### src/rtl/uart_rx.sv
// 8N1 UART receiver: two-flop synchroniser, mid-bit sampling, ready flag with consumer acknowledge.
// Optional stop-bit checking and the frame_err port are enabled by defining UART_RX_FRAME_CHK_EN.
module uart_rx #(
    parameter int unsigned HALF_BIT = 1302,
    parameter int unsigned FULL_BIT = 2604
) (
    input  logic       clk,
    input  logic       rst,
    input  logic       RX,
    input  logic       clr_rdy,
    output logic [7:0] rx_data,
`ifdef UART_RX_FRAME_CHK_EN
    output logic       frame_err,
`endif
    output logic       rdy
);

    typedef enum logic {
        IDLE,
        RECEIVE
    } state_t;

    localparam logic [11:0] HALF_LOAD = 12'(HALF_BIT);
    localparam logic [11:0] FULL_LOAD = 12'(FULL_BIT);
    localparam logic [3:0]  LAST_BIT  = 4'd10;

    state_t      state_reg;
    logic        rx_meta_reg;
    logic        rx_sync;
    logic [11:0] baud_cnt;
    logic [8:0]  sr;
    logic [3:0]  bit_cnt;
    logic        start_strobe;
    logic        shift;
    logic        set_rdy;
    logic        stop_ok;

    always_ff @(posedge clk) begin
        if (rst) begin
            rx_meta_reg <= 1'b1;
            rx_sync     <= 1'b1;
        end else begin
            rx_meta_reg <= RX;
            rx_sync     <= rx_meta_reg;
        end
    end

    assign start_strobe = (state_reg == IDLE) && !rx_sync;
    assign set_rdy      = (state_reg == RECEIVE) && (bit_cnt == LAST_BIT);
    assign shift        = (state_reg == RECEIVE) && (bit_cnt != LAST_BIT) && (baud_cnt == 12'd0);
    assign rx_data      = sr[7:0];

`ifdef UART_RX_FRAME_CHK_EN
    assign stop_ok = sr[8];
`else
    assign stop_ok = 1'b1;
`endif

    always_ff @(posedge clk) begin
        if (rst) begin
            state_reg <= IDLE;
            baud_cnt  <= 12'd0;
            bit_cnt   <= 4'd0;
            sr        <= 9'h1FF;
            rdy       <= 1'b0;
        end else begin
            case (state_reg)
                IDLE: begin
                    if (start_strobe) begin
                        // First wait is half a bit so every sample lands mid-bit
                        state_reg <= RECEIVE;
                        baud_cnt  <= HALF_LOAD;
                        bit_cnt   <= 4'd0;
                        sr        <= 9'h1FF;
                    end
                end
                RECEIVE: begin
                    if (set_rdy) begin
                        state_reg <= IDLE;
                    end else if (shift) begin
                        sr       <= {rx_sync, sr[8:1]};
                        baud_cnt <= FULL_LOAD;
                        bit_cnt  <= bit_cnt + 4'd1;
                    end else begin
                        baud_cnt <= baud_cnt - 12'd1;
                    end
                end
                default: state_reg <= IDLE;
            endcase

            // A completed frame outranks any coincident acknowledge
            if (set_rdy && stop_ok) begin
                rdy <= 1'b1;
            end else if (clr_rdy || start_strobe) begin
                rdy <= 1'b0;
            end
        end
    end

`ifdef UART_RX_FRAME_CHK_EN
    always_ff @(posedge clk) begin
        if (rst) begin
            frame_err <= 1'b0;
        end else if (set_rdy && !sr[8]) begin
            frame_err <= 1'b1;
        end else if (clr_rdy || start_strobe) begin
            frame_err <= 1'b0;
        end
    end
`endif

endmodule
### config.mk
export PLATFORM = asap7
export DESIGN_NAME = uart_rx
export DESIGN_NICKNAME = d
export VERILOG_FILES = /design/src/rtl/uart_rx.sv
export SDC_FILE = /design/constraint.sdc
export NUM_CORES = 1
export LEC_CHECK = 0
export BUFFER_PORTS_ARGS = -buffer_cell BUFx2_ASAP7_75t_R
export CORE_MARGIN = 1
export CORE_UTILIZATION = 40
export CORNER = TC
export DETAILED_ROUTE_END_ITERATION = 16
export HOLD_SLACK_MARGIN = 6.0
export PLACE_DENSITY = 0.59
export SYNTH_ARGS = -nofsm -noshare
export SYNTH_HDL_FRONTEND = slang
export SYNTH_SLANG_ARGS = --single-unit
### constraint.sdc
# times in ps, capacitances in fF
create_clock -name clk -period 745 [get_ports clk]
set_input_delay 37.25 -clock clk [delete_from_list [all_inputs] [get_ports clk]]
set_output_delay 37.25 -clock clk [all_outputs]
set_load 5 [all_outputs]
After elaboration in Yosys (flattened, before gate mapping)
Cells that the tools add are included.

operators by class
  add/sub/neg operators = 2
  equality and inequality tests = 5
  muxes and demuxes = 17
  bitwise gates (word level) = 1
  reductions and logical operators = 10

operators by type and width
  operator                                                                  number
  12-bit 2-to-1 mux                                                         3
  9-bit 2-to-1 mux                                                          3
  12-bit one-hot mux with 2 select lines                                    1
  9-bit one-hot mux with 2 select lines                                     1
  12-bit logical NOT                                                        1
  4-bit 2-to-1 mux                                                          3
  12-bit by 1-bit subtractor with 12-bit output (second input constant)     1
  4-bit one-hot mux with 2 select lines                                     1
  4-bit by 1-bit adder with 4-bit output (second input constant)            1
  4-bit == test (second input constant)                                     1
  1-bit logical AND                                                         4
  1-bit 2-to-1 mux                                                          4
  2-bit inequality test (second input constant)                             2
  4-bit inequality test (second input constant)                             1
  3-bit AND reduction                                                       1
  2-bit by 1-bit inequality test with 1-bit output (second input constant)  1
  1-bit one-hot mux with 2 select lines                                     1
  2-bit AND reduction                                                       1
  2-bit nonzero test                                                        1
  1-bit logical NOT                                                         1
  1-bit logical OR                                                          1
  1-bit inverter                                                            1

word-level totals
  register bits after elaboration = 29
  output and inout bits = 9
  logic and storage cells = 42

Logic depth before layout (Yosys ltp)
Gate-level depths: netlist of the first run.

  depth in word-level cells = 6
  depth in mapped cells = 8
  gate-level depth less buffers = 5

Least setup slack after synthesis of the first run
Ideal clock, no wire load.

  kind = register to register
  start point = reg baud_cnt[1]
  end point = reg sr[1]
  setup time = 17.4 ps
  arrival time = 248.2 ps
  data required time = 727.6 ps
  setup slack = 479.4 ps
  stages on the path, launching flop included = 8
  path buffers = 2
  cells stage by stage = DFFHQNx1 AND5x2 AND2x4 AND4x1 BUFx6f BUFx12f OR3x1 OA21x2

on the way
  word-level cells in the longest chain between the ends = 4

RTL lines
  what                                                        RTL line  source
  from (decl)                                                 30        logic [11:0] baud_cnt;
  from (signal assigned)                                      85        baud_cnt <= baud_cnt - 12'd1;
  12-bit logical NOT                                          50        assign shift = (state_reg == RECEIVE) && (bit_cnt != LAST_BIT) && (baud_cnt == 12'd0);
  1-bit logical AND                                           50
  2-bit by 1-bit inequality test with 1-bit output (no line)  -
  3-bit AND reduction (no line)                               -
  to (signal assigned)                                        81        sr <= {rx_sync, sr[8:1]};
  to (decl)                                                   31        logic [8:0] sr;

No other way between the ends.
A chain may end at the register's enable or synchronous reset.

Final worst setup path of the first run
  start point = reg baud_cnt[0]
  end point = reg sr[0]

The elaborated chain is that of the path after synthesis.

==> flow_metrics.env, run 1 <==
export IMPL_cp_arrival_ps=366
export IMPL_cts_sinks=29
export IMPL_routedWlPerCell_um=1.553
export IMPL_status="finished, final reports clean"
export IMPL_yosys_top_cells_area="DFFHQNx1, OR3x1, NAND2x1, AND3x1, AO21x1"
export IMPL_area_growth_pct=6.811
export IMPL_yosys_area_share_xor_xnor_pct=2.140
export IMPL_layout_common_cells="DFFHQNx1, INVx1, BUFx2, OR3x1, NAND2x1"
export IMPL_grtUsageTotal_pct=5.452
export IMPL_cp_end_kind="flop"
export IMPL_io_buffers=12
export IMPL_top_register="baud_cnt"
export IMPL_dieArea_sq_um=90.19
export IMPL_synth_warnings=1
export IMPL_worst_slew_pin_slew_ps=167.5
export IMPL_die_h_um=9.497
export IMPL_wl_um=368
export IMPL_yosys_most_used_dff="DFFHQNx1"
export IMPL_synthArstFlopShare_pct=0
export IMPL_cpLargestDelayFamily="simple AND/OR/NAND/NOR gates"
export IMPL_core_area_sq_um=54.33
export IMPL_drive_gt1_share_pct=26.78
export IMPL_nFillCells=281
export IMPL_post_cts_resized=0
export IMPL_grt_max_degree=20
export IMPL_dp_hpwl_um=264.8
export IMPL_drt_iter0_markers=9
export IMPL_hold_path_class="in -> reg"
export IMPL_h_tree_depth=2
export IMPL_fin_crit_sh_pct=43.96
export IMPL_clk_latency_ps=50
export IMPL_synth_top_cell_area_share_pct=37.61
export IMPL_grt_pass1_vias=1338
export IMPL_fin_worst_skew_ps=5.328
export IMPL_finalNetCount=186
export IMPL_timing_setup_tns_ps=0
export IMPL_fp_row_count=27
export IMPL_synth_nets=184
export IMPL_p_per_area_nw_per_um2=4191
export IMPL_path_cells="AND5x2 -> AND2x4 -> AND4x1 -> OR4x1 -> OA21x2"
export IMPL_antenna_left=0
export IMPL_start_util_pct=41.38
export IMPL_min_period_ps=327.5
export IMPL_netlist_area_sq_um=22.48
export IMPL_cts_buffers=5
export IMPL_fmax_mhz=3053
export IMPL_cpPeakStageDelay_ps=99
export IMPL_relSlewSlack_pct=47.67
export IMPL_syn_avg_cell_area_sq_um=0.1249
export IMPL_cts_root_buf="BUFx2"
export IMPL_synth_compound_area_share_pct=15.95
export IMPL_antenna_cells=0
export IMPL_rsz0062_at_grt="false"
export IMPL_overflow=0
export IMPL_synth_comb_area_leader="simple AND/OR/NAND/NOR gates"
export IMPL_vdd_ir_drop_max_uv=753.0
export IMPL_critPathBufInv=0
export IMPL_slew_viol_final=0
export IMPL_slowest_stage="AND4x1"
export IMPL_p_leak_nw=21.23
export IMPL_clk_pin_slew_ps=30
export IMPL_firstDrtPassIters=2
export IMPL_grt_pass1_wl_um=612
export IMPL_worstPathRequired_ps=784
export IMPL_cts_tree="built"
export IMPL_ioPinCount=13
export IMPL_synthSimpleGateAreaFrac_pct=32.23
export IMPL_largest_reg_flops=12
export IMPL_reg_top3="baud_cnt: 12 flops, sr: 9 flops, bit_cnt: 4 flops"
export IMPL_avgViaCountPerCell=6.160
export IMPL_startpoint_type="flop"
export IMPL_hold_viol_final=0
export IMPL_dp_cells=228
export IMPL_place_congestion=0.5130
export IMPL_vias=1460
export IMPL_yosysTopAreaCell="DFFHQNx1"
export IMPL_drc=0
export IMPL_synth_adder_area_share_pct=0
export IMPL_worstSetupPathType="reg -> reg"
export IMPL_syn_inst=180
export IMPL_drv_cap=0
export IMPL_finalSetupViolCount=0
export IMPL_synth_seq_area_share_pct=37.61
export IMPL_cp_max_fo=19
export IMPL_die_w_um=9.497
export IMPL_mostFrequentLayoutCell="DFFHQNx1"
export IMPL_cts_buffer_depth=2
export IMPL_final_cells=237
export IMPL_ys_types=33
export IMPL_ys_ff_latch=29
tightest hold or removal path, delay by kind of cell:
kind / cells / cell delay (ps)
AND/OR/NAND/NOR: 1 / 21
buffers and inverters: 2 / 31
metal layers:
metal	wire [um]	global-route usage [%]	vias to the layer above
M4	27	1.883	16
M2	157	12.47	759
M5	13	1.967	0
M7	0	0	-
M1	-	-	606
M6	0	0	0
M3	170	10.25	79
metrics by stage:
stage	utilization [%]	cell area, sq um	hold slack [ps]	setup slack (ps)	total power (W)
final	44.20	24.01	21.13	417.5	0.0001006
after global routing	44.20	24.01	18.32	407.2	0.0001033
after CTS	44.20	24.01	19.77	416.7	0.0001013
after detailed placement	42.59	23.14	46.02	417.4	0.00006913
after global placement	42.59	23.14	46.06	420.9	0.00006908
after floorplan	-	22.48	45.68	479.4	0.00006873
kinds of logic after synthesis:
logic type | count (synthesis)
buffers and inverters | 39
xor gates and xnor gates | 3
DFF | 29
AOI/OAI and AO/OA | 33
and+or+nand+nor | 76
cell type report:
type	count	area (sq um)	share of cell area, %
well taps	54	1.575	6.557
multi-input cells	112	11.31	47.12
flip-flops and latches	29	8.456	35.22
repair buffers	13	0.9477	3.947
inverters	21	0.9185	3.825
clock buffers	8	0.8019	3.339
what timing repair did:
item                                   in CTS  in global routing
endpoints found under the hold margin       1                  0
setup buffers                               0                  0
hold buffers                                1                  0
report_power, final:
part           leakage (nW)  internal [W]  switching (W)
clock                 0.921     0.0000173      0.0000160
sequential             6.33     0.0000484     0.00000264
combinational          14.0    0.00000799     0.00000837
total                  21.2     0.0000736      0.0000270
path summary, 6_finish.rpt:
check / start / end / slack, ps / depth (start not counted)
max: baud_cnt[0] / sr[0] / 418 / 5
min: RX / rx_meta_reg / 21 / 3
max reg2reg: baud_cnt[0] / sr[0] / 418 / 5
min reg2reg: rx_meta_reg / rx_sync / 45 / 1
Yosys cell counts, types with 2 or more instances:
cell,count
DFFHQNx1,29
INVx1,21
OR3x1,16
NAND2x1,14
AND3x1,11
AO21x1,11
BUFx2,11
OA21x2,9
AND4x1,6
NOR2x1,6
OR4x1,6
AND2x2,5
OR2x2,5
AOI21x1,4
OAI21x1,4
BUFx6f,3
BUFx3,2
XNOR2x2,2
(Power assumes the default switching activity.)
==> inputs of run 2 (changes only) <==
- ABC_AREA: not set -> 1
- PLACE_DENSITY: 0.59 -> 0.61
- clock period: 745 -> 284 ps (I/O delays scaled with it)
==> run 2 against run 1 <==
Critical path depth increased by 3. Cell area rose by 14%. Synthesized cell count rose by 7.8%. Register-to-register slack got worse by 400 ps. Setup slack got worse by 400 ps. Final cell count rose by 14%. First-iteration DRC count rose to 3.2 times the previous value. Critical endpoint is now sr[1].
==> flow_metrics.env, run 2 <==
export IMPL_drv_cap=0
export IMPL_p_sw_share_pct=33.67
export IMPL_vdd_ir_drop_max_uv=2657
export IMPL_overflow=0
export IMPL_cpPeakStageDelay_ps=73
export IMPL_synthArstFlopShare_pct=0
export IMPL_worstHoldStart="RX"
export IMPL_antenna_left=0
export IMPL_path_cells="NAND2x2 -> NOR2x2 -> NAND2x2 -> NOR2x2 -> AOI21x1 -> BUFx3 -> NAND2x1 -> NAND3x1"
export IMPL_yosysTopAreaCell="DFFHQNx1"
export IMPL_grtUsageTotal_pct=4.971
export IMPL_syn_avg_cell_area_sq_um=0.1247
export IMPL_die_w_um=9.776
export IMPL_fmax_mhz=3749
export IMPL_status="finished, final reports clean"
export IMPL_vias=1510
export IMPL_finalNetCount=217
export IMPL_cts_buffer_depth=2
export IMPL_fin_util_pct=46.85
export IMPL_p_leak_nw=23.73
export IMPL_clk_pin_slew_ps=32
export IMPL_wl_m4_um=20
export IMPL_yosys_most_used_dff="DFFHQNx1"
export IMPL_drc=0
export IMPL_core_area_sq_um=58.38
export IMPL_firstDrtPassIters=3
export IMPL_netlist_area_sq_um=24.19
export IMPL_rsz0062_at_grt="false"
export IMPL_m3WireLength_um=171
export IMPL_antenna_cells=0
export IMPL_pre_cts_ws_ps=22.38
export IMPL_ioPinCount=13
export IMPL_mostFrequentLayoutCell="NAND2x1"
export IMPL_final_setup_worst_slack_ps=17.26
export IMPL_p_seq_share_pct=45.7
export IMPL_yosys_top_cells_area="DFFHQNx1, NAND2x1, AOI21x1, NOR2x1, OAI21x1"
export IMPL_worst_slew_pin_slew_ps=92.91
export IMPL_cp_startpoint="baud_cnt[1]"
export IMPL_clkPwrFrac_pct=27.7
export IMPL_slowest_stage="DFFHQNx1"
export IMPL_fin_area_sq_um=27.35
export IMPL_synth_seq_area_share_pct=34.96
export IMPL_grt_pass1_wl_um=616
export IMPL_grt_max_degree=18
export IMPL_timing_setup_tns_ps=0
export IMPL_hold_path_class="in -> reg"
export IMPL_routedWlPerCell_um=1.341
export IMPL_switchingPower_w=0.00009956
export IMPL_synth_top_cell_area_share_pct=34.96
export IMPL_h_tree_depth=2
export IMPL_start_util_pct=41.43
export IMPL_die_h_um=9.776
export IMPL_cp_arrival_ps=303
export IMPL_dieArea_sq_um=95.57
export IMPL_synth_common_cells="NAND2x1, DFFHQNx1, NOR2x1"
export IMPL_largest_reg_flops=12
export IMPL_reg2reg_from="baud_cnt[1]"
export IMPL_area_growth_pct=13.08
export IMPL_layout_common_cells="NAND2x1, DFFHQNx1, BUFx2, NOR2x1, INVx1"
export IMPL_syn_inst=194
export IMPL_min_period_ps=266.7
export IMPL_yosysMostFrequentCell="NAND2x1"
export IMPL_fin_crit_sh_pct=93.92
export IMPL_drive_gt1_share_pct=32.24
export IMPL_worstSetupPathType="reg -> reg"
export IMPL_post_cts_resized=0
export IMPL_p_per_area_nw_per_um2=10810
export IMPL_cts_root_buf="BUFx2"
export IMPL_wl_um=362
export IMPL_drt_iter0_markers=29
export IMPL_cp_max_fo=10
export IMPL_worstPathRequired_ps=320
export IMPL_relSlewSlack_pct=70.97
export IMPL_slew_viol_final=0
export IMPL_io_buffers=12
export IMPL_top_register="baud_cnt"
export IMPL_hold_viol_final=0
export IMPL_dp_hpwl_um=264.6
export IMPL_place_congestion=0.4953
export IMPL_cts_sinks=29
export IMPL_finalSetupViolCount=0
export IMPL_fp_row_count=28
export IMPL_cts_buffers=5
export IMPL_startpoint_type="flop"
export IMPL_grt_pass1_vias=1462
export IMPL_cp_end_kind="flop"
export IMPL_synth_nets=198
export IMPL_avgViaCountPerCell=5.593
export IMPL_ys_ff_latch=29
export IMPL_wl_m2_um=156
export IMPL_power_frac_comb_pct=26.5
export IMPL_synth_warnings=1
export IMPL_critPathBufInv=1
export IMPL_cpLargestDelayFamily="simple AND/OR/NAND/NOR gates"
export IMPL_reg_top3="baud_cnt: 12 flops, sr: 9 flops, bit_cnt: 4 flops"
export IMPL_ys_types=24
export IMPL_holdWs_ps=14.49
export IMPL_p_int_w=0.0001961
export IMPL_fin_worst_skew_ps=4.084
export IMPL_cts_tree="built"
export IMPL_clk_latency_ps=51
export IMPL_place_area_sq_um=26.20
-- run 2: metal layers --
metal  vias up  GRT usage [%]  part of all wire (%)
M2         811          11.14                    43
M7           -              0                     0
M6           0              0                     0
M3          46          9.208                    47
M5           0          2.445                   3.9
M4          12          1.550                   5.5
M1         641              -                     -
-- run 2: worst paths after layout --
kind	slack, ps	cells past startpoint	endpoint
min reg2reg	45	1	rx_sync
min	14	4	rx_meta_reg
max reg2reg	17	8	sr[1]
max	17	8	sr[1]
-- run 2: cells by family after synthesis --
logic type | count (synthesis) | share of synthesized area, %
AO/OA/AOI/OAI | 46 | 20.49
XOR/XNOR | 5 | 3.315
buffers and inverters | 37 | 9.343
flip-flops | 29 | 34.96
AND/OR/NAND/NOR | 77 | 31.89
-- run 2: worst min-delay path, cell delays in order --
cell and delay (ps):
BUFx2 15, BUFx2 17, BUFx2 17, OR2x2 21
-- run 2: final cells by class --
type | instances | area [sq um]
sequential | 29 | 8.456
clock inverter | 2 | 0.1458
clock buffer | 6 | 0.5686
timing repair buffer | 25 | 1.925
fill | 324 | 31.03
tap | 56 | 1.633
multi-input combinational | 128 | 13.47
inverter | 24 | 1.152
-- run 2: power by group through the flow --
stage	Combinational (W)	Sequential, W	Clock, W
3_5_place_dp	0.0000776	0.000141	0
2_1_floorplan	0.0000704	0.000140	0
5_1_grt	0.0000820	0.000136	0.0000870
4_1_cts	0.0000789	0.000135	0.0000836
6_report	0.0000785	0.000135	0.0000820
3_3_place_gp	0.0000780	0.000141	0
-- run 2: stage by stage --
step / total power, W / instances
after global placement: 0.0002186 / 256
final: 0.0002957 / 270
after floorplan: 0.0002108 / 194
after global routing: 0.0003047 / 270
after CTS: 0.0002978 / 270
after detailed placement: 0.0002181 / 256
-- run 2: repair_timing --
item                                   4_1_cts  5_1_grt
hold buffers                                 6        0
endpoints found under the hold margin       10        0
setup buffers                                0        0
